### src/rtl/regfile_sb.sv
// regfile_sb: parametrised 2-read/1-write register file with a clear
// sequencer, same-cycle write-to-read bypass and a pending-write scoreboard
// for RAW stall detection at decode.
//
// Ports:
//   wrclk      single clock, all state updates on rising edge
//   rst_n      synchronous active-low reset
//   regwr      write enable (writeback)
//   rw, busW   write address / data
//   ra, rb     read addresses
//   busA, busB combinational read data
//   issue_vld  decode issues an instruction writing issue_rd
//   issue_rd   destination register of the issued instruction
//   busy_a/b   ra/rb has an outstanding write
//   init_busy  clear sequencer active, decode must not issue
module regfile_sb #(
  parameter int unsigned XLEN     = 32,
  parameter int unsigned AW       = 5,
  parameter logic        ZERO_REG = 1'b1,
  parameter logic        BYPASS   = 1'b1
) (
  input  logic            wrclk,
  input  logic            rst_n,
  input  logic            regwr,
  input  logic [AW-1:0]   rw,
  input  logic [XLEN-1:0] busW,
  input  logic [AW-1:0]   ra,
  input  logic [AW-1:0]   rb,
  output logic [XLEN-1:0] busA,
  output logic [XLEN-1:0] busB,
  input  logic            issue_vld,
  input  logic [AW-1:0]   issue_rd,
  output logic            busy_a,
  output logic            busy_b,
  output logic            init_busy
);

  localparam int unsigned NREG = 2 ** AW;

  typedef enum logic {INIT, RUN} state_t;

  state_t            state;
  logic [AW-1:0]     cnt;
  logic [XLEN-1:0]   mem [NREG];
  logic [NREG-1:0]   pend;
  logic [NREG-1:0]   pend_nxt;

  logic run;
  logic wr_zero;
  logic wr_en;
  logic byp_a;
  logic byp_b;

  assign run     = (state == RUN);
  assign wr_zero = ZERO_REG && (rw == '0);
  assign wr_en   = run && regwr && !wr_zero;

  // Bypass only forwards writes that will actually land in the array.
  assign byp_a = BYPASS && regwr && (rw == ra) && !wr_zero;
  assign byp_b = BYPASS && regwr && (rw == rb) && !wr_zero;

  // Clear first, then set: a same-index issue and writeback leaves the
  // newer writer outstanding.
  always_comb begin
    pend_nxt = pend;
    if (regwr)
      pend_nxt[rw] = 1'b0;
    if (issue_vld && !(ZERO_REG && (issue_rd == '0)))
      pend_nxt[issue_rd] = 1'b1;
  end

  always_ff @(posedge wrclk) begin
    if (!rst_n) begin
      state     <= INIT;
      cnt       <= '0;
      init_busy <= 1'b1;
      pend      <= '0;
    end else begin
      case (state)
        INIT: begin
          mem[cnt] <= '0;
          cnt      <= cnt + AW'(1);
          if (cnt == '1) begin
            state     <= RUN;
            init_busy <= 1'b0;
          end
        end
        RUN: begin
          if (wr_en)
            mem[rw] <= busW;
          pend <= pend_nxt;
        end
        default: begin
          state     <= INIT;
          cnt       <= '0;
          init_busy <= 1'b1;
        end
      endcase
    end
  end

  always_comb begin
    busA = '0;
    if (run && !(ZERO_REG && (ra == '0)))
      busA = byp_a ? busW : mem[ra];
  end

  always_comb begin
    busB = '0;
    if (run && !(ZERO_REG && (rb == '0)))
      busB = byp_b ? busW : mem[rb];
  end

  assign busy_a = run && pend[ra] && !byp_a;
  assign busy_b = run && pend[rb] && !byp_b;

endmodule

### config.mk
export PLATFORM = asap7
export DESIGN_NAME = regfile_sb
export DESIGN_NICKNAME = d
export VERILOG_FILES = /design/src/rtl/regfile_sb.sv
export SDC_FILE = /design/constraint.sdc
export NUM_CORES = 1
export LEC_CHECK = 0
export BUFFER_PORTS_ARGS = -buffer_cell BUFx2_ASAP7_75t_R
export CORE_UTILIZATION = 42
export CORNER = BC
export DETAILED_ROUTE_END_ITERATION = 10
export GPL_TIMING_DRIVEN = 0
export PLACE_DENSITY_LB_ADDON = 0.08
export SLEW_MARGIN = 30
export SYNTH_ARGS = -nofsm -noshare
export SYNTH_HDL_FRONTEND = slang
export SYNTH_SLANG_ARGS = --single-unit
### constraint.sdc
# times in ps, capacitances in fF
create_clock -name wrclk -period 440 [get_ports wrclk]
set_input_delay 44 -clock wrclk [delete_from_list [all_inputs] [get_ports wrclk]]
set_output_delay 44 -clock wrclk [all_outputs]
set_load 0.5 [all_outputs]
==> results.md, run 1 <==
- Synth Instances: 7,414
- # IOs: 123
- Finished Layout Cells: 8,142
- Fin crit period: 420 ps
- Yosys cell types: 37
- Global-route usage over all layers: 0.208
- Synth Register Bits: 1,063
- Slew of the pin with the lowest slew margin: 123 ps
- Num rows: 171
- Pre-CTS setup slack: 37.5 ps
- Commonest cells after routing, fill and taps aside: 1,480 x NAND2x1, 1,073 x OA21x2, 1,063 x DFFHQNx1
- Synth Flop Type: DFFHQNx1
- FMAX: 2.38 GHz
- CTS clk-pin slew, worst paths: 15 ps
- Die Span X: 48.3 microns
- Seq/Total Area, Yosys: 0.345
- Clock latency at the later pin of the worst-skew pair: 85 ps
- Drt total wl: 42,400 microns
- Final Util: 0.449
- CP Launch Type: input port
- Leak pwr: 659 nW
- Worst setup path category: in2out
- Longest Clk Path Bufs: 3
- Post-cts resize count: 0
- Syn Area/Cell: 0.121 sq um
- Final Hold Fails: 0
- Final setup TNS: 0 ps
- Vias in the first global route: 63,700
- TritonCTS Sinks: 1,063
- Total gr overflow: 0
- DRC Markers: 0
- Share of layout cells above drive strength 1: 0.423
- # setup viols final: 0
- Die H: 48.3 microns
- Via count: 80,000
- CTS root buf: BUFx16f
- Ys async rst share: 0
- Synth Net Count: 7,470
- DP HPWL: 30,800 microns
- Flop2flop setup slack: 126 ps
- H-Tree Depth: 2
- CP Data Required Time: 396 ps
- Pins over their slew limit: 0
- First-pass GRT wire length: 53,600 microns
- Period Utilization, post-route: 0.953
- Wire length per cell: 5.21 microns
- Largest net degree at the start of global routing: 24
- Vias per inst: 9.82
- Post-synthesis cell area: 900 sq um
- Placed insts: 7,957
- GPL Wtd Cong: 0.689
- Slew margin rel.: 0.615
- Core footprint: 2130 sq um
- CP Capture Type: primary output
- Initial DRC count: 1,683
- Critical path arrival: 376 ps
- Design area: 958 sq um
- Pwr dens: 11,100 nW/um^2
- Status: complete, no violations
- Syn-to-layout area delta: 6.51%
- Max cap viols: 0
- Commonest non-fill, non-tap cell in the layout: NAND2x1
- Final net count: 7,725
- Final Worst Setup Slack: 20.5 ps
- CTS tree: built
- TritonCTS Buffers: 60
- Detail Route Antenna Nets: 0
- Antenna Cells: 0
- Drt pass-1 iters: 6
- Clk_skew: 11.2 ps
- Port buffer count: 115
- Critical path peak fanout: 10
- Placed instance area: 920 sq um
- Initial Util: 0.422
- Die area: 2330 sq um
- YS warnings: 1
- Min-Delay Path Class: in2reg
- Max VDD drop: 6.48 mV
- RSZ-0062 raised after global routing: no
-- what timing repair did --
item	CTS	global route
setup buffers	0	0
hold buffers	78	0
endpoints found under the hold margin	68	0
-- layout make-up --
class                      instances  area, sq um
clock inverter                    16         1.82
buffer                           743         59.0
sequential                      1063          310
tap                              428         12.5
multi-input combinational       5297          517
clock buffer                      91         30.2
fill                           11200         1180
inverter                         311         13.6
timing repair buffer             193         14.1
-- critical path, stage by stage --
cell and delay, ps:
BUFx2 22, BUFx2 34, BUFx2 40, NOR2x1 32, BUFx2 37, AOI22x1 19
AND3x1 26, OR4x1 34, AO32x1 26, BUFx2 15
-- sequential cells by signal (all words and copies together) (netlist names) --
name       flops
mem         1024
pend          32
cnt            5
init_busy      1
run            1
-- cell usage after synthesis, drive strengths merged (11+ instances only) --
library cell | count | share of area
AND3 | 77 | 0.0075
AO32 | 23 | 0.0030
BUF | 743 | 0.066
INV | 311 | 0.015
AND2 | 656 | 0.064
AOI21 | 52 | 0.0067
AOI22 | 56 | 0.0091
AOI221 | 13 | 0.0029
AO33 | 44 | 0.0071
AO22 | 180 | 0.026
OA21 | 1073 | 0.12
OR4 | 63 | 0.0071
OR5 | 12 | 0.0016
NAND2 | 1480 | 0.14
AO21 | 701 | 0.068
AND4 | 11 | 0.0012
DFFHQN | 1063 | 0.34
OR3 | 191 | 0.019
AO221 | 86 | 0.014
OAI21 | 64 | 0.0083
OR2 | 86 | 0.0084
NOR2 | 58 | 0.0056
OA211 | 343 | 0.044
-- through the flow --
step                      hold slack [ps]  power, W
final                                10.0    0.0106
after global routing                 6.44    0.0107
after CTS                          0.0582    0.0105
after detailed placement             35.6   0.00708
after global placement               35.3   0.00706
after floorplan                      34.2   0.00662
-- where the power goes --
part           switching, W  internal, W  total (W)
Clock               0.00146      0.00206    0.00353
Sequential         0.000469      0.00421    0.00468
Combinational       0.00108      0.00130    0.00238
Total               0.00302      0.00757     0.0106
-- routing by layer --
layer	up-vias	routed length, microns	GRT usage
M3	8017	19100	0.401
M2	44800	13600	0.424
M7	-	55	0.00187
M5	46	2540	0.0779
M1	25800	-	-
M6	13	62	0.00174
M4	1266	7040	0.121
-- kinds of logic after synthesis --
| logic type | share of synthesized area |
|---|---|
| XOR/XNOR | 0.00178 |
| flip-flops | 0.345 |
| AO/OA/AOI/OAI | 0.315 |
| buffers and inverters | 0.0807 |
| AND/OR/NAND/NOR | 0.258 |
-- path summary, 6_finish.rpt --
check,from,end,cells after the start
setup / recovery,ra[1],busA[8],10
hold / removal,busW[25],mem[5][25]$_DFFE_PP_,4
setup reg to reg,run$_SDFF_PN0_,mem[19][8]$_DFFE_PP_,10
hold reg to reg,init_busy$_SDFFE_PN1P_,init_busy$_SDFFE_PN1P_,1
No activity file was read; power rests on OpenSTA's default activity.
==> run 2: changes to the inputs <==
- RECOVER_POWER: unset -> 100
==> results.md, run 2 (same netlist as run 1, synthesis figures left out) <==
- Crit-path slowest cell: BUFx2
- Die area: 2330 sq um (unchanged)
- Max VDD drop: 6.29 mV (-3.0%)
- Post-cts resize count: 0 (unchanged)
- Min-Delay Path Class: in2reg
- Clk_skew: 10.2 ps (-1.01 ps)
- CP bufs+invs: 6 (+1)
- Final setup TNS: 0 ps (unchanged)
- Global-route usage over all layers: 0.208 (unchanged)
- TritonCTS Buffers: 60 (unchanged)
- Core footprint: 2130 sq um (unchanged)
- DP HPWL: 30,800 microns (unchanged)
- Num rows: 171 (unchanged)
- CTS tree: built
- Top delay family on crit path: buffers and inverters
- First-pass GRT wire length: 53,600 microns (unchanged)
- Die H: 48.3 microns (unchanged)
- CTS clk-pin slew, worst paths: 16 ps (about the same)
- Drt total wl: 42,400 microns (about the same)
- Slew of the pin with the lowest slew margin: 123 ps (+0.144 ps)
- H-Tree Depth: 2 (unchanged)
- Pwr dens: 11,100 nW/um^2 (+0.42%)
- Antenna Cells: 0 (unchanged)
- Pins over their slew limit: 0 (unchanged)
- Max FFs per register: 1,024 (unchanged)
- Crit path largest cell delay: 44 ps (+3 ps)
- Status: complete, no violations
- Initial Util: 0.422 (unchanged)
- Wire length per cell: 5.21 microns (about the same)
- Fin crit period: 425 ps (+5.81 ps)
- Largest Register: mem
- Drt pass-1 iters: 6 (unchanged)
- Share of layout cells above drive strength 1: 0.423 (about the same)
- Port buffer count: 115 (unchanged)
- Detail Route Antenna Nets: 0 (unchanged)
- TritonCTS Sinks: 1,063 (unchanged)
- # IOs: 123 (unchanged)
- Final-layout fill cell count: 11,300 (+0.68%)
- Critical path arrival: 381 ps (+6 ps)
- Worst setup path category: in2out
- Vias per inst: 9.82 (about the same)
- Cts hold-fix bufs: 78 (unchanged)
- RSZ-0062 raised after global routing: no
- Leak pwr: 646 nW (-2.0%)
- Vias in the first global route: 63,700 (unchanged)
- CTS root buf: BUFx16f
- Clock latency at the later pin of the worst-skew pair: 85 ps (about the same)
- Critical path peak fanout: 10 (unchanged)
- Slew margin rel.: 0.615 (about the same)
- Final net count: 7,725 (unchanged)
- Die Span X: 48.3 microns (unchanged)
- DRC Markers: 0 (unchanged)
- Max cap viols: 0 (unchanged)
- CP Data Required Time: 396 ps (about the same)
- Crit-path most repeated cell: BUFx2
- FMAX: 2.35 GHz (-1.4%)
- Initial DRC count: 1,845 (+9.6%)
- CP cell instances: BUFx2 -> BUFx2 -> BUFx3 -> BUFx2 -> BUFx2 -> OA211x2 -> OR4x1 -> OA211x2 -> AO21x1 -> BUFx2
- GPL Wtd Cong: 0.689 (unchanged)
- Total gr overflow: 0 (unchanged)
- Syn-to-layout area delta: 5.99%
- Number of setup buffers added after CTS: 0 (unchanged)
- Top Registers: mem x1024, pend x32, cnt x5
- Via count: 79,900 (-0.085%)
- CP Capture Type: primary output
- Final Total Pwr: 0.0106 W (about the same)
- # setup viols final: 0 (unchanged)
- Commonest cells after routing, fill and taps aside: 1,480 x NAND2x1, 1,073 x OA21x2, 1,063 x DFFHQNx1
- Longest Clk Path Bufs: 3 (unchanged)
- Final Hold Fails: 0 (unchanged)
- Largest net degree at the start of global routing: 24 (unchanged)
- Period Utilization, post-route: 0.967 (+0.0132)
- Commonest non-fill, non-tap cell in the layout: NAND2x1
- CP Launch Type: input port
-- run 2: cell count changes in the layout (fill, tap and decap cells not counted) --
cell	change
INVx2	-1
BUFx2	+122
BUFx4f	-22
BUFx6f	-20
BUFx12f	-6
BUFx3	-74
INVx1	+1
-- run 2: routing by layer --
| layer | GRT usage | wire length [microns] | part of all wire |
|---|---|---|---|
| M2 | 0.424 | 13600 | 0.32 |
| M3 | 0.401 | 19100 | 0.45 |
| M5 | 0.0779 | 2550 | 0.060 |
| M6 | 0.00174 | 78 | 0.0018 |
| M7 | 0.00187 | 50 | 0.0012 |
| M4 | 0.121 | 7050 | 0.17 |
-- run 2: through the flow --
stage / setup WS (ps) / hold slack, ps / instance area, sq um / utilization / instances
2_1_floorplan: 160 / 34.2 / 900 / - / 7414
3_3_place_gp: 36.7 / 35.3 / 920 / 0.431 / 7957
3_5_place_dp: 37.5 / 35.6 / 920 / 0.431 / 7957
4_1_cts: 37.1 / 0.0582 / 958 / 0.449 / 8142
5_1_grt: 19.9 / 6.44 / 953 / 0.447 / 8142
6_report: 14.6 / 8.24 / 953 / 0.447 / 8142
-- run 2: worst register-to-register path: stages, from the launching register on --
cell and delay, ps:
DFFHQNx1 35, BUFx2 23, INVx1 30, AND4x1 30
BUFx2 25, AOI221x1 53, OR3x1 34, BUFx2 27
BUFx2 59, NAND2x1 19, OA21x2 17
-- run 2: worst paths after layout --
path | start | end | slack (ps) | cells past startpoint
worst max-delay path | ra[0] | busA[20] | 15 | 10
worst min-delay path | busW[25] | mem[5][25]$_DFFE_PP_ | 8 | 4
worst max register to register | run$_SDFF_PN0_ | mem[3][31]$_DFFE_PP_ | 78 | 10
worst min register to register | init_busy$_SDFFE_PN1P_ | init_busy$_SDFFE_PN1P_ | 36 | 1
-- run 2: cell type report --
| cell class | count | area (sq um) | share of cell area |
|---|---|---|---|
| plain buffers | 743 | 54.3 | 0.0570 |
| well taps | 428 | 12.5 | 0.0131 |
| flip-flops and latches | 1063 | 310 | 0.325 |
| multi-input cells | 5297 | 517 | 0.542 |
| clock inverters | 16 | 1.82 | 0.00191 |
| inverters | 311 | 13.6 | 0.0143 |
| repair buffers | 193 | 14.1 | 0.0148 |
| clock buffers | 91 | 30.2 | 0.0316 |
-- run 2: power by group --
part           total [W]  switching (W)  internal (W)
Combinational    0.00238        0.00108       0.00130
Clock            0.00352        0.00146       0.00206
Sequential       0.00468       0.000469       0.00421
Total             0.0106        0.00301       0.00757
==> run 3: changes to the inputs <==
==> constraint.sdc (replaced) <==
# times in ps, capacitances in fF
create_clock -name wrclk -period 440 [get_ports wrclk]
set_input_delay 66 -clock wrclk [delete_from_list [all_inputs] [get_ports wrclk]]
set_output_delay 66 -clock wrclk [all_outputs]
set_load 0.5 [all_outputs]
==> results.md, run 3 (same netlist as run 1, synthesis figures left out) <==
- Global-route usage over all layers: 0.208 (-0.000627)
- Drt pass-1 iters: 7 (+1)
- Total gr overflow: 0 (unchanged)
- Number of setup buffers added after CTS: 0 (unchanged)
- Status: complete, but fails checks
- Final Worst Setup Slack: -5.98 ps (-20.6 ps)
- Detail Route Antenna Nets: 0 (unchanged)
- CP Capture Type: primary output
- DP HPWL: 30,800 microns (unchanged)
- Top Registers: mem x1024, pend x32, cnt x5
- Switching part of the total power: 0.285 (about the same)
- Clock network fraction of design power: 0.334 (about the same)
- Max cap viols: 0 (unchanged)
- Die area: 2330 sq um (unchanged)
- Vias per inst: 9.84 (+0.26%)
- H-Tree Depth: 2 (unchanged)
- Core footprint: 2130 sq um (unchanged)
- Pins over their slew limit: 0 (unchanged)
- Syn-to-layout area delta: 5.44%
- Failing checks: negative setup slack
- Wire length per cell: 5.24 microns (+0.57%)
- Gate power share: 0.224 (about the same)
- Port buffer count: 115 (unchanged)
- Die Span X: 48.3 microns (unchanged)
- Final Hold Fails: 0 (unchanged)
- Hold Crit Depth: 3 (-1)
- CP Data Required Time: 374 ps (-22 ps)
- Max FFs per register: 1,024 (unchanged)
- Reg2Reg Depth: 10 (unchanged)
- Slew of the pin with the lowest slew margin: 126 ps (+2.56 ps)
- TritonCTS Buffers: 60 (unchanged)
- CTS clk-pin slew, worst paths: 17 ps (about the same)
- HP Start: busW[26]
- Initial Util: 0.422 (unchanged)
- Critical path arrival: 380 ps (about the same)
- First-pass GRT wire length: 53,400 microns (-0.33%)
- Period Utilization, post-route: 1.01 (+0.0469)
- Flop2flop setup slack: 78 ps (about the same)
- Final net count: 7,654 (-0.92%)
- CP Launch Type: input port
- Max VDD drop: 6.30 mV (+0.18%)
- Final Util: 0.444 (-0.00232)
- Sequential fraction of design power: 0.442 (about the same)
- Clk_skew: 11.1 ps (+0.910 ps)
- Worst Hold End: mem[5][26]$_DFFE_PP_
- Slew margin rel.: 0.607 (-0.00799)
- Pre-CTS setup slack: -6.51 ps (-44.0 ps)
- Fin crit period: 446 ps (+20.6 ps)
- Commonest non-fill, non-tap cell in the layout: NAND2x1
- RSZ-0062 raised after global routing: no
- Clock latency at the later pin of the worst-skew pair: 85 ps (about the same)
- Leak pwr: 642 nW (-0.49%)
- # IOs: 123 (unchanged)
- Vias in the first global route: 63,300 (-0.65%)
- GPL Wtd Cong: 0.689 (unchanged)
- Share of layout cells above drive strength 1: 0.418 (-0.00523)
- Cell Int Power: 0.00756 W (-0.12%)
- Via count: 79,400 (-0.62%)
- Drt total wl: 42,300 microns (-0.31%)
- Initial DRC count: 1,676 (-9.2%)
- Num rows: 171 (unchanged)
- Psw: 0.00301 W (about the same)
- Largest net degree at the start of global routing: 24 (unchanged)
- Reg2reg start: run$_SDFF_PN0_
- CTS root buf: BUFx16f
- Final-layout fill cell count: 11,300 (-0.20%)
- Min-Delay Path Class: in2reg
- TritonCTS Sinks: 1,063 (unchanged)
- # setup viols final: 16 (+16)
- Commonest cells after routing, fill and taps aside: 1,480 x NAND2x1, 1,073 x OA21x2, 1,063 x DFFHQNx1
- Worst setup path category: in2out
- Critical path peak fanout: 10 (unchanged)
- Antenna Cells: 0 (unchanged)
- DRC Markers: 0 (unchanged)
- Crit Reg-Reg Endpoint: mem[3][31]$_DFFE_PP_
- CTS tree: built
- Longest Clk Path Bufs: 3 (unchanged)
- FMAX: 2.24 GHz (-4.6%)
- Pwr dens: 11,100 nW/um^2 (+0.42%)
- Die H: 48.3 microns (unchanged)
- Largest Register: mem
## run 3: cell count changes in the layout (fill, tap and decap cells not counted), sizes merged
cell	delta
BUF	-71
## run 3: routing by layer
metal	wire, microns	track usage	vias up
M6	65	0.00174	8
M4	7080	0.122	1255
M3	18900	0.399	7943
M2	13600	0.424	44500
M1	-	-	25700
M7	48	0.00187	-
M5	2560	0.0771	53
## run 3: power groups by stage
stage	sequential, W	clock [W]	combinational [W]
finish	0.00468	0.00353	0.00237
global route	0.00470	0.00360	0.00240
CTS	0.00467	0.00350	0.00231
detailed placement	0.00478	0	0.00230
global placement	0.00478	0	0.00228
floorplan	0.00472	0	0.00190
## run 3: area by class of cell
| class | instances | area (sq um) | share of cell area |
|---|---|---|---|
| Buffer | 743 | 54.5 | 0.0575 |
| Inverter | 311 | 13.6 | 0.0143 |
| Multi-Input combinational cell | 5297 | 517 | 0.545 |
| Clock inverter | 16 | 1.82 | 0.00192 |
| Timing Repair Buffer | 122 | 8.89 | 0.00938 |
| Sequential cell | 1063 | 310 | 0.327 |
| Tap cell | 428 | 12.5 | 0.0132 |
| Clock buffer | 91 | 30.2 | 0.0318 |
## run 3: through the flow
| stage | power (W) | std cells | TNS (ps) | area, sq um | hold slack, ps |
|---|---|---|---|---|---|
| 2_1_floorplan | 0.00662 | 7414 | 0 | 900 | 34.2 |
| 3_3_place_gp | 0.00706 | 7957 | -31.0 | 920 | 35.3 |
| 3_5_place_dp | 0.00708 | 7957 | -29.3 | 920 | 35.6 |
| 4_1_cts | 0.0105 | 8071 | 0 | 953 | 1.04 |
| 5_1_grt | 0.0107 | 8071 | 0 | 949 | 12.8 |
| 6_report | 0.0106 | 8071 | -44.7 | 949 | 15.4 |
## run 3: what timing repair did
| action | 4_1_cts | 5_1_grt |
|---|---|---|
| endpoints found under the setup margin | 7 | 14 |
| hold buffers | 7 | 0 |
| resized for setup | 4 | 5 |
| endpoints found under the hold margin | 6 | 0 |
## run 3: worst max path at each step
stage | startpoint | slack [ps] | end
detailed placement | ra[1] | -7 | busA[19]
floorplan | ra[0] | 116 | busA[27]
CTS | ra[1] | 3 | busA[30]
global placement | ra[1] | -7 | busA[19]
global route | ra[0] | 0.2 | busA[17]
finish | ra[0] | -6 | busA[20]
## run 3: critical path, cell delays in order
cell and delay (ps):
BUFx3 18, BUFx3 25, BUFx3 30, BUFx3 35
BUFx2 38, OA211x2 33, OR4x1 36, OA211x2 28
AO21x1 27, BUFx2 20
